<file path="src/rtl/serial_subtractor.sv">
// Bit-serial subtractor: one full-subtractor cell plus a registered borrow,
// LSB first, one bit per clock, with a start/busy/done handshake.
module serial_subtractor #(
  parameter int WIDTH = 4
) (
  input  logic             i_clk,
  input  logic             i_rst_n,
  input  logic             i_start,
  input  logic [WIDTH-1:0] i_ain,
  input  logic [WIDTH-1:0] i_bin,
  input  logic             i_bw,
  output logic             o_busy,
  output logic             o_done,
  output logic [WIDTH-1:0] o_diff,
  output logic             o_bout
);

  localparam int CNT_W = $clog2(WIDTH) + 1;

  typedef enum logic [1:0] {
    S_IDLE = 2'd0,
    S_RUN  = 2'd1,
    S_DONE = 2'd2
  } state_e;

  state_e             state_q, state_d;
  logic [WIDTH-1:0]   a_q, a_d;
  logic [WIDTH-1:0]   b_q, b_d;
  logic [WIDTH-1:0]   dsh_q, dsh_d;
  logic [WIDTH-1:0]   diff_q, diff_d;
  logic               br_q, br_d;
  logic               bout_q, bout_d;
  logic [CNT_W-1:0]   cnt_q, cnt_d;
  logic               dbit;
  logic               bnext;
  logic               last_bit;

  function automatic logic fs_diff(input logic a, input logic b, input logic bi);
    return a ^ b ^ bi;
  endfunction

  function automatic logic fs_borrow(input logic a, input logic b, input logic bi);
    return (~a & b) | (~(a ^ b) & bi);
  endfunction

  assign dbit     = fs_diff(a_q[0], b_q[0], br_q);
  assign bnext    = fs_borrow(a_q[0], b_q[0], br_q);
  assign last_bit = (cnt_q == CNT_W'(WIDTH - 1));

  always_ff @(posedge i_clk or negedge i_rst_n) begin
    if (!i_rst_n) begin
      state_q <= S_IDLE;
      a_q     <= '0;
      b_q     <= '0;
      dsh_q   <= '0;
      diff_q  <= '0;
      br_q    <= 1'b0;
      bout_q  <= 1'b0;
      cnt_q   <= '0;
    end else begin
      state_q <= state_d;
      a_q     <= a_d;
      b_q     <= b_d;
      dsh_q   <= dsh_d;
      diff_q  <= diff_d;
      br_q    <= br_d;
      bout_q  <= bout_d;
      cnt_q   <= cnt_d;
    end
  end

  always_comb begin
    state_d = state_q;
    unique case (state_q)
      S_IDLE:  if (i_start) state_d = S_RUN;
      S_RUN:   if (last_bit) state_d = S_DONE;
      S_DONE:  state_d = S_IDLE;
      default: state_d = S_IDLE;
    endcase
  end

  // Shift datapath; the result registers load only on the MSB edge so they
  // hold the previous answer for the whole of the next operation.
  always_comb begin
    a_d    = a_q;
    b_d    = b_q;
    dsh_d  = dsh_q;
    diff_d = diff_q;
    br_d   = br_q;
    bout_d = bout_q;
    cnt_d  = cnt_q;
    unique case (state_q)
      S_IDLE: begin
        if (i_start) begin
          a_d   = i_ain;
          b_d   = i_bin;
          br_d  = i_bw;
          cnt_d = '0;
          dsh_d = '0;
        end
      end
      S_RUN: begin
        a_d   = a_q >> 1;
        b_d   = b_q >> 1;
        br_d  = bnext;
        cnt_d = cnt_q + CNT_W'(1);
        dsh_d = {dbit, dsh_q[WIDTH-1:1]};
        if (last_bit) begin
          diff_d = {dbit, dsh_q[WIDTH-1:1]};
          bout_d = bnext;
        end
      end
      default: ;
    endcase
  end

  always_comb begin
    o_busy = (state_q != S_IDLE);
    o_done = (state_q == S_DONE);
  end

  assign o_diff = diff_q;
  assign o_bout = bout_q;

endmodule

</file>
<file path="config.mk">
export PLATFORM = ihp-sg13g2
export DESIGN_NAME = serial_subtractor
export DESIGN_NICKNAME = d
export VERILOG_FILES = /design/src/rtl/serial_subtractor.sv
export SDC_FILE = /design/constraint.sdc
export NUM_CORES = 1
export LEC_CHECK = 0
export BUFFER_PORTS_ARGS = -buffer_cell sg13g2_buf_4
export CORE_AREA = 18 18 81 84
export DETAILED_ROUTE_END_ITERATION = 10
export DIE_AREA = 0 0 99 102
export HOLD_SLACK_MARGIN = 0.12
export PLACE_DENSITY_LB_ADDON = 0.08
export SYNTH_ARGS = -nofsm -noshare
export SYNTH_HDL_FRONTEND = slang
export SYNTH_SLANG_ARGS = --single-unit
</file>
<file path="constraint.sdc">
create_clock -name i_clk -period 0.9 [get_ports i_clk]
set_clock_uncertainty 0.05 [all_clocks]
set_input_delay 0.045 -clock i_clk [delete_from_list [all_inputs] [get_ports i_clk]]
set_output_delay 0.045 -clock i_clk [all_outputs]
set_load 0.005 [all_outputs]
</file>
Yosys cells after proc, flatten, opt, wreduce, memory -nomap -nowiden
Cells that the tools add are included.
W data, S select, Z words.
Storage, ports and cells
  register bits after elaboration: 23
  input bits: 12
Cells by class
  add/sub/neg operators: 1
  bitwise operators: 7
  reductions and logical operators: 6
  muxes and demuxes: 13
  equal/unequal tests: 5
Operators with widths (number)
  $pmux W4 S2: 3
  $mux W4: 3
  $pmux W3 S2: 1
  $reduce_and A2 Y1: 3
  $mux W2: 2
  $ne A2 B2 Y1 const B: 2
  $pmux W2 S2: 1
  $reduce_bool A2 Y1: 2
  $add A3 B1 Y3 const B: 1
  $eq A3 B2 Y1 const B: 1
  $mux W3: 1
  $and A1 B1 Y1: 2
  $eq A2 B1 Y1 const B: 1
  $eq A2 B2 Y1 const B: 1
  $logic_not A2 Y1: 1
  $not A1 Y1: 2
  $pmux W1 S2: 1
  $xor A1 B1 Y1: 2
  $mux W1: 1
  $or A1 B1 Y1: 1

Depth between registers and ports, before layout
Gate-level depths: netlist of run 1.
  word-level depth: 5
  depth in mapped cells: 5
  gate-level depth less buffers: 3

Least setup slack after synthesis of run 1
No wires, ideal clock.
  kind: reg2reg
  start: register cnt_q[0]
  end: register diff_q[0], in the netlist o_diff[0]
  cell stages (with the launch flop): 4
  buffers on the path: 0
  setup time: 0.118 ns
  path slack: 0.061 ns
  arrival: 0.671 ns
  cells stage by stage: dfrbpq_1 > nand3b_1 > nand2b_2 > mux2_1
On the way
  cells in the longest elaborated chain, start to end: 2
RTL lines
  from (decl): RTL line 33  | logic [CNT_W-1:0] cnt_q, cnt_d;
  from (signal assigned): RTL line 68  | cnt_q <= cnt_d;
  $eq A3 B2 Y1: RTL line 48  | assign last_bit = (cnt_q == CNT_W'(WIDTH - 1));
  $reduce_and A2 Y1 (no source line)
  to (signal assigned): RTL line 65  | diff_q <= diff_d;
  to (decl): RTL line 30  | logic [WIDTH-1:0] diff_q, diff_d;
No other way between the ends.
A chain may end at the register's enable or synchronous reset.

Worst setup path in the final report of run 1
  start: input port i_start
  end: register br_q
On the way
  cells in the longest elaborated chain, start to end: 2
RTL lines
  from (decl): RTL line 8  | input logic i_start,
  $ne A2 B2 Y1 (no source line)
  $reduce_and A2 Y1 (no source line)
  to (signal assigned): RTL line 66  | br_q <= br_d;
  to (decl): RTL line 31  | logic br_q, br_d;
No other way between the ends.

==> summary.md, run 1 <==
| Metric | Value |
|---|---|
| CTS Sinks | 22 |
| Worst R2R Setup Slack | about 0.06 ns |
| # rows | 17 |
| Worst Hold Path EP | a_q[0] |
| Synthesized area | 0.00187 mm^2 |
| Slowest stage delay, CP | 0.36 ns |
| RePlAce Congestion | 0.531 |
| Remaining global-route overflow | 0 |
| Root buffer cell | buf_2 |
| WHS Path Cells | 2 |
| Mapped Cells | roughly 100 |
| Critical-path top delay cell | dlygate4sd3_1 |
| Seq cells post-synth | 22 |
| Status | completed |
| Worst setup margin | 0.0324 ns |
| Setup violators final | 0 |
| Bufs and invs on worst path | 2 |
| RSZ-0062 raised after global routing | yes |
| Cells along the critical path | dlygate4sd3_1 -> buf_4 -> nor2_1 -> or2_2 -> a221oi_1 |
| Reg2reg end | o_diff[2] |
| Min-Delay Startpoint | a_q[0] |
| GRT Overall Usage | 5.19% |
| Top-level port count | 19 |
| Antenna cells | 0 |
| Clk buf depth | 2 |
| Fill count | 213 |
| Routed WL per cell | roughly 22 um |
| Share of post-route cells with drive strength above 1 | 26.6% |
| CP endpoint kind | flip-flop |
| Post-route clock period utilization | a little over nine tenths |
| CTS HTree Levels | 2 |
| Area of the multi-input gates | 715 um^2 |
| Crit Path Max Fanout | 7 |
| R2R depth | 4 |
| Clock latency on the worst-skew pair | roughly 0.20 ns |
| Final #Nets | between 150 and 200 |
| Starting Density | 46.5% |
| Max Cap Viol | 0 |
| Register area | 0.00108 mm^2 |
| Syn-to-layout area delta | 35.0% |
| DRC Markers | 0 |
| Leak | 0.110 uW |
| VDD IR max | 5.87 mV |
| Synth Warn # | 1 |
| Vias in the first global route | 891 |
| Crit start category | input port |
| CTS Buf Count | 5 |
| Achievable Freq | approximately 1.2 GHz |
| Max-fanout violation count | 0 |
| First-pass GRT wire length | 5660 um |
| Power density cells | 1400 mW/mm^2 |
| Die Ht | 102 um |
| Setup Crit Path Kind | input port to flip-flop |
| Die footprint | ~0.010 mm^2 |
| Mean Syn Cell Area | 18.3 um^2 |
| Top Family by Delay on Critical Path | buffers and inverters |
| First DRT Iteration DRCs | 40 |
| Core box area | 0.00401 mm^2 |
| Drt total wl | roughly 3400 um |
| Pre-CTS WS | 0.0321 ns |
| Slew HR | 95.0% |
| Clock transition at path regs | 0.06 ns |
| Net count after synthesis | 114 |
| WP data arrival | 0.88 ns |
| Largest net degree at the start of global routing | 9 |
| Die span in x | 99 um |
| Number of different library cells in the post-synthesis netlist | 23 |
| Input/output buffers | 18 |
| DR vias | 850 |
| HPWL after DPL | 2620 um |
| Final Hold Fails | 0 |
| Minimum clock period | 0.868 ns |
| Slew Limit Fails | 0 |
| Hold Crit Class | flip-flop to flip-flop |
| Clock tree from TritonCTS | built |
| N_taps | 0 |
| R2R Path Start | state_q[0] |
| Hold Slack | around 0.25 ns |
| DRT antenna net count | 0 |
| Setup_tns | 0 ns |
| Initial antenna violation count | 0 |
| Seq/Total Area, Yosys | 57.8% |
| Via/cell ratio | between 5 and 6 |
| Slew @ Worst Pin | 0.126 ns |
| Pre-antenna DRT Iters | 4 |
| Critical Path RT | 0.91 ns |
==> synth_stat cells <==
master    number  share of area (%)
nand2_1        3                1.2
buf_2          1               0.49
nor2_1         4                1.6
or2_2          1               0.58
nand2b_1       1               0.49
nand2b_2       1               0.78
or2_1          3                1.5
buf_1          3                1.2
a21oi_1        2               0.97
nand3b_1       1               0.68
a22oi_1        7                4.1
mux2_1         5                4.9
o21ai_1       25                 12
a221oi_1       1               0.78
xnor2_1        2                1.6
nor3_1         1               0.49
buf_4          1               0.78
dfrbpq_1      22                 58
inv_1          6                1.8
nor2b_2        1               0.68
nor2b_1        6                2.9
a21o_1         2                1.4
and2_1         3                1.5
==> state kept, by name (all words and copies together), names as in the netlist <==
name / cells
o_diff: 4
state_q: 2
o_bout: 1
dsh_q: 3
b_q: 4
a_q: 4
br_q: 1
cnt_q: 3
==> worst min-delay path, cell delays in order, from the launching register on <==
cell and delay, ns:
dfrbpq_1 0.19, o21ai_1 0.04, o21ai_1 0.04
==> kinds of logic after synthesis <==
logic type	share of synthesized area (%)
AOI/OAI and AO/OA	19.3
and+or+nand+nor	12.3
DFF	57.8
buffers and inverters	4.18
muxes	4.86
xor gates and xnor gates	1.56
==> where the power goes <==
part,switching (uW),total (uW),internal (uW)
Sequential,167,2040,1880
Clock,204,322,118
Combinational,498,1170,669
==> routing by layer <==
layer,wire (um),GRT usage (%),vias to the layer above
Metal5,0,0,-
Metal4,55,0,0
Metal3,1460,7.99,12
Metal2,1870,13.3,366
Metal1,-,-,472
==> final cells by class <==
cell class,count,share of cell area [%]
Clock inverter,2,0.432
Sequential cell,22,43.0
Multi-Input combinational cell,69,28.4
Clock buffer,5,1.80
Inverter,6,1.30
Timing Repair Buffer,50,25.1
==> worst max-delay path by stage <==
| stage | startpoint | endpoint | slack, ns | depth (start not counted) |
|---|---|---|---|---|
| after detailed placement | state_q[0] | br_q | 0.03 | 3 |
| after CTS | cnt_q[1] | o_diff[2] | 0.007 | 3 |
| after global routing | cnt_q[1] | o_diff[2] | -0.003 | 3 |
| final | i_start | br_q | 0.03 | 5 |
| after floorplan | cnt_q[0] | o_diff[0] | 0.06 | 3 |
| after global placement | state_q[0] | br_q | 0.04 | 3 |
==> cells in the final DEF, fill, tap and decap left out, drive strengths merged <==
cell type    Yosys  layout
buf              5      44
o21ai           25      25
dfrbpq          22      22
dlygate4sd3      0      11
inv              6       8
a22oi            7       7
nor2b            7       7
mux2             5       5
nor2             4       4
or2              4       4
nand2            3       3
and2             3       3
a21oi            2       2
a21o             2       2
xnor2            2       2
nand2b           2       2
nand3b           1       1
nor3             1       1
a221oi           1       1
==> stage by stage <==
stage	util [%]	cells	power [uW]	area, um^2
2_1_floorplan	-	102	2680	1870
3_3_place_gp	54.8	130	3090	2200
3_5_place_dp	54.8	130	3110	2200
4_1_cts	61.6	152	3490	2470
5_1_grt	62.8	154	3770	2520
6_report	62.8	154	3530	2520
==> timing repair <==
action / CTS / global route
resized for setup: 4 / 8
setup buffers: 4 / 3
hold buffers: 11 / 0
hold endpoints to repair: 15 / 0
setup endpoints to repair: 2 / 13
pin swaps: 0 / 3
Note: power is estimated with default switching activity, not from simulation.
==> inputs of run 2 (changes only) <==
CORE_AREA = unset   (was 18 18 81 84)
CORE_UTILIZATION = 35   (was unset)
DIE_AREA = unset   (was 0 0 99 102)
==> summary.md, run 2 (synthesis gave the netlist of run 1 again) <==
| Metric | Value |
|---|---|
| Status | completed (unchanged) |
| Achievable Freq | 1.17 GHz (was 1.15 GHz) |
| Top Family by Delay on Critical Path | flip-flops (was buffers and inverters) |
| Max Cap Viol | 0 (unchanged) |
| DRC Markers | 0 (unchanged) |
| Core box area | 0.00493 mm^2 (was 0.00401 mm^2) |
| Input/output buffers | 18 (unchanged) |
| Slew HR | 92.1% (was 95.0%) |
| Critical Path RT | 0.81 ns (was 0.91 ns) |
| Antenna cells | 0 (unchanged) |
| Post-route clock period utilization | 94.8% (was 96.4%) |
| Critical-path top delay cell | dfrbpq_2 (was dlygate4sd3_1) |
| Final #Nets | 164 (was 166) |
| Syn-to-layout area delta | 35.1% (was 35.0%) |
| WHS Path Cells | 4 (was 2) |
| CP endpoint kind | primary output (was flip-flop) |
| Bufs and invs on worst path | 2 (unchanged) |
| Switching share of power | 24.1% (was 24.6%) |
| CTS HTree Levels | 2 (unchanged) |
| Via/cell ratio | 5.70 (was 5.52) |
| CTS Sinks | 22 (unchanged) |
| Hold Slack | 0.145 ns (was 0.254 ns) |
| P_sw | 868 uW (was 869 uW) |
| Min-Delay Startpoint | i_start (was a_q[0]) |
| CTS Buf Count | 5 (unchanged) |
| Setup Crit Path Kind | flip-flop to primary output (was input port to flip-flop) |
| Max-fanout violation count | 0 (unchanged) |
| Drt total wl | 3500 um (was 3380 um) |
| Worst Hold Path EP | a_q[2] (was a_q[0]) |
| Clk buf depth | 2 (unchanged) |
| Leak | 0.170 uW (was 0.110 uW) |
| Remaining global-route overflow | 0 (unchanged) |
| First DRT Iteration DRCs | 25 (was 40) |
| Top-level port count | 19 (unchanged) |
| Initial antenna violation count | 0 (unchanged) |
| Die Ht | 108 um (was 102 um) |
| DR vias | 866 (was 850) |
| R2R depth | 3 (was 4) |
| P_int | 2730 uW (was 2660 uW) |
| Starting Density | 37.8% (was 46.5%) |
| N_taps | 0 (unchanged) |
| Tot Pwr | 3600 uW (was 3530 uW) |
| Routed WL per cell | 23.0 um (was 21.9 um) |
| Minimum clock period | 0.854 ns (was 0.868 ns) |
| GRT Overall Usage | 4.58% (was 5.19%) |
| Largest net degree at the start of global routing | 9 (unchanged) |
| DP Area | 0.00221 mm^2 (was 0.00220 mm^2) |
| Pre-antenna DRT Iters | 4 (unchanged) |
| Gate power share | 30.9% (was 33.0%) |
| # rows | 18 (was 17) |
| Cells along the critical path | buf_4 -> nor2b_1 -> buf_4 (was dlygate4sd3_1 -> buf_4 -> nor2_1 -> or2_2 -> a221oi_1) |
| Clock latency on the worst-skew pair | 0.19 ns (was 0.20 ns) |
| Fill count | 278 (was 213) |
| Worst R2R Setup Slack | 0.05 ns (was 0.06 ns) |
| VDD IR max | 10.1 mV (was 5.87 mV) |
| Root buffer cell | buf_4 (was buf_2) |
| Die span in x | 108 um (was 99 um) |
| Slew @ Worst Pin | 0.198 ns (was 0.126 ns) |
| RePlAce Congestion | 0.541 (was 0.531) |
| RSZ-0062 raised after global routing | yes (unchanged) |
| Vias in the first global route | 928 (was 891) |
| Clock power share | 11.8% (was 9.1%) |
| Setup violators final | 0 (unchanged) |
| Share of post-route cells with drive strength above 1 | 21.7% (was 26.6%) |
| Post-route cell area | 0.00252 mm^2 (about the same) |
| Most frequent CP cell | buf_4 |
| Crit Path Max Fanout | 7 (unchanged) |
| WP data arrival | 0.76 ns (was 0.88 ns) |
| Commonest non-fill, non-tap cells in the layout | o21ai_1, buf_4, dfrbpq_1 (was o21ai_1, dfrbpq_1, buf_4) |
| Hold Crit Class | input port to flip-flop (was flip-flop to flip-flop) |
| Power density cells | 1430 mW/mm^2 (was 1400 mW/mm^2) |
| First-pass GRT wire length | 5800 um (was 5660 um) |
| HPWL after DPL | 2560 um (was 2620 um) |
| Final Hold Fails | 0 (unchanged) |
| Crit start category | flip-flop (was input port) |
| Flop pwr share | 57.3% (was 57.9%) |
| Slowest stage delay, CP | 0.23 ns (was 0.36 ns) |
| Slew Limit Fails | 0 (unchanged) |
| Clock transition at path regs | 0.04 ns (was 0.06 ns) |
| Reg2reg end | o_diff[2] (unchanged) |
| R2R Path Start | cnt_q[1] (was state_q[0]) |
| Clock tree from TritonCTS | built (unchanged) |
| DRT antenna net count | 0 (unchanged) |
| Die footprint | 0.0117 mm^2 (was 0.0101 mm^2) |
run 2: cell count changes in the layout (fill, tap and decap cells not counted), sizes merged:
cell,before,now
buf,44,42
run 2: worst min-delay path, cell delays in order:
cell	delay [ns]
buf_4	0.06
nor2b_1	0.10
a22oi_1	0.09
o21ai_1	0.06
run 2: worst max-delay path by stage:
stage | slack [ns] | cells after the start | to | from
after floorplan | 0.06 | 3 | o_diff[0] | cnt_q[0]
after global placement | 0.02 | 3 | o_diff[2] | state_q[0]
after detailed placement | 0.03 | 3 | o_diff[0] | state_q[0]
after CTS | 0.01 | 4 | o_done | state_q[0]
after global routing | -0.008 | 3 | o_done | state_q[1]
final | 0.05 | 3 | o_done | state_q[1]
run 2: power by group through the flow:
stage / logic (uW) / registers [uW] / clock network (uW)
after CTS: 1080 / 2070 / 442
after global routing: 1240 / 2100 / 491
after detailed placement: 1040 / 2080 / 0
after floorplan: 662 / 2020 / 0
final: 1110 / 2060 / 424
after global placement: 1050 / 2080 / 0
run 2: repair_timing:
item                       4_1_cts  5_1_grt
hold endpoints to repair        13        0
hold buffers                    11        0
setup endpoints to repair        2        2
pin swaps                        0        0
gates resized for setup          3        2
setup buffers                    0        4
cloned                           0        0
run 2: area by class of cell:
cell class / count / area (um^2) / area share, %
timing repair buffer: 48 / 613 / 24.3
sequential: 22 / 1080 / 42.9
clock inverter: 2 / 10.9 / 0.432
clock buffer: 5 / 72.6 / 2.88
multi-input combinational: 69 / 709 / 28.1
inverter: 6 / 32.7 / 1.30
run 2: per-layer routing:
metal / share of wire (%) / wire length (um) / vias to the layer above / global-route usage (%)
Metal5: 0 / 0 / - / 0
Metal4: 1.1 / 37 / 0 / 0
Metal3: 47 / 1660 / 8 / 7.31
Metal2: 51 / 1800 / 382 / 11.6
Metal1: - / - / 476 / -
run 2: per-stage QoR:
step	worst slack (ns)	instances	TNS (ns)	utilization, %
2_1_floorplan	0.0608	102	0	-
3_3_place_gp	0.0221	130	0	44.8
3_5_place_dp	0.0274	130	0	44.8
4_1_cts	0.0131	148	0	50.3
5_1_grt	-0.00779	152	-0.0114	51.1
6_report	0.0464	152	0	51.1
==> inputs of run 3 (changes only) <==
CORE_ASPECT_RATIO = 1.4   (was unset)
CORE_UTILIZATION = 25   (was 35)
==> summary.md, run 3 (synthesis gave the netlist of run 1 again) <==
| Metric | Value |
|---|---|
| P_sw | 896 uW (was 868 uW) |
| Clk buf depth | 2 (unchanged) |
| Crit start category | flip-flop (unchanged) |
| Leak | 0.303 uW (was 0.170 uW) |
| Gate power share | 32.0% (was 30.9%) |
| Placed Instances | 131 (was 130) |
| Max Cap Viol | 0 (unchanged) |
| Minimum clock period | 0.836 ns (was 0.854 ns) |
| N_taps | 0 (unchanged) |
| Top-level port count | 19 (unchanged) |
| Post-route clock period utilization | 92.9% (was 94.8%) |
| Crit Path Max Fanout | 6 (was 7) |
| Die footprint | 0.0148 mm^2 (was 0.0117 mm^2) |
| # rows | 26 (was 18) |
| Final Util | 35.7% (was 51.1%) |
| WP data arrival | 0.86 ns (was 0.76 ns) |
| Critical Path RT | 0.92 ns (was 0.81 ns) |
| DR vias | 856 (was 866) |
| Die span in x | 108 um (unchanged) |
| Largest net degree at the start of global routing | 9 (unchanged) |
| RSZ-0062 raised after global routing | no (was yes) |
| Switching share of power | 24.5% (was 24.1%) |
| Tot Pwr | 3660 uW (was 3600 uW) |
| Setup Crit Path Kind | flip-flop to flip-flop (was flip-flop to primary output) |
| Commonest non-fill, non-tap cells in the layout | o21ai_1, buf_4, dfrbpq_1 (unchanged) |
| DRT antenna net count | 0 (unchanged) |
| CP endpoint kind | flip-flop (was primary output) |
| P_int | 2760 uW (was 2730 uW) |
| CTS HTree Levels | 2 (unchanged) |
| Root buffer cell | buf_4 (unchanged) |
| DP Area | 0.00225 mm^2 (was 0.00221 mm^2) |
| DRC Markers | 0 (unchanged) |
| Setup violators final | 0 (unchanged) |
| Drt total wl | 3680 um (was 3500 um) |
| Input/output buffers | 18 (unchanged) |
| Slew HR | 92.1% (about the same) |
| Flop pwr share | 56.0% (was 57.3%) |
| Post-route cell area | 0.00254 mm^2 (was 0.00252 mm^2) |
| Syn-to-layout area delta | 36.4% (was 35.1%) |
| First-pass GRT wire length | 5850 um (was 5800 um) |
| Power density cells | 1440 mW/mm^2 (was 1430 mW/mm^2) |
| Achievable Freq | 1.20 GHz (was 1.17 GHz) |
| Slew Limit Fails | 0 (unchanged) |
| Via/cell ratio | 5.71 (was 5.70) |
| Initial antenna violation count | 0 (unchanged) |
| Final cell count without fillers | 150 (was 152) |
| Routed WL per cell | 24.5 um (was 23.0 um) |
| VDD IR max | 8.09 mV (was 10.1 mV) |
| CTS Buf Count | 5 (unchanged) |
| Remaining global-route overflow | 0 (unchanged) |
| Status | completed (unchanged) |
| Share of post-route cells with drive strength above 1 | 24.7% (was 21.7%) |
| Clock latency on the worst-skew pair | 0.19 ns (about the same) |
| GRT Overall Usage | 3.63% (was 4.58%) |
| Core box area | 0.00712 mm^2 (was 0.00493 mm^2) |
| Final #Nets | 162 (was 164) |
| Pre-antenna DRT Iters | 3 (was 4) |
| HPWL after DPL | 2780 um (was 2560 um) |
| Clock tree from TritonCTS | built (unchanged) |
| Max-fanout violation count | 0 (unchanged) |
| CTS Sinks | 22 (unchanged) |
| First DRT Iteration DRCs | 15 (was 25) |
| Setup_tns | 0 ns (unchanged) |
| Die Ht | 137 um (was 108 um) |
| Final Hold Fails | 0 (unchanged) |
| Hold Crit Class | input port to flip-flop (unchanged) |
| Antenna cells | 0 (unchanged) |
| Vias in the first global route | 975 (was 928) |
| Starting Density | 26.2% (was 37.8%) |
| Clock transition at path regs | 0.05 ns (was 0.04 ns) |
| Clock power share | 12.0% (was 11.8%) |
| RePlAce Congestion | 0.489 (was 0.541) |
| Slew @ Worst Pin | 0.197 ns (was 0.198 ns) |
[run 3: cell types whose count changed in the layout (fill, tap and decap cells not counted), sizes merged]
cell / before / now
buf: 42 / 40
[run 3: per-stage QoR]
stage,hold WS (ns),worst slack [ns]
floorplan,0.0920,0.0608
global placement,0.179,0.0530
detailed placement,0.178,0.0265
CTS,0.144,0.00615
global route,0.161,0.00960
finish,0.156,0.0636
[run 3: worst paths after layout]
| check | start | cells after the start | slack, ns | to |
|---|---|---|---|---|
| worst min-delay path | i_start | 4 | 0.16 | b_q[1] |
| min in group asynchronous | i_rst_n | 2 | 0.38 | b_q[3] |
| max in group asynchronous | i_rst_n | 3 | 0.21 | o_diff[3] |
| worst max register to register | cnt_q[2] | 3 | 0.06 | o_diff[2] |
| worst max-delay path | cnt_q[2] | 3 | 0.06 | o_diff[2] |
| worst min register to register | a_q[0] | 2 | 0.25 | a_q[0] |
[run 3: layout make-up]
type                            instances  area (um^2)
Multi-Input combinational cell         69          713
Timing Repair Buffer                   46          631
Sequential cell                        22         1080
Clock inverter                          2         10.9
Inverter                                6         32.7
Fill cell                             466         4580
Clock buffer                            5         72.6
[run 3: power groups by stage]
stage | clock (uW) | combinational, uW | sequential, uW
finish | 439 | 1170 | 2050
global route | 496 | 1290 | 2080
CTS | 460 | 1150 | 2050
detailed placement | 0 | 1110 | 2060
global placement | 0 | 1110 | 2060
floorplan | 0 | 662 | 2020
[run 3: per-layer routing]
metal   wire length, um  track usage (%)  share of wire [%]
Metal2             2040             8.86                 56
Metal3             1630             6.03                 44
Metal4                5                0               0.14
Metal5                0                0                  0
[run 3: timing repair]
item,4_1_cts,5_1_grt
resized for setup,4,4
hold buffers,11,0
setup buffers,0,1
endpoints found under the hold margin,13,0
setup endpoints to repair,1,2
[run 3: critical path, cell delays in order, from the launching register on]
cell and delay (ns):
dfrbpq_2 0.20, nand3b_1 0.12, nand2b_2 0.19, mux2_1 0.16
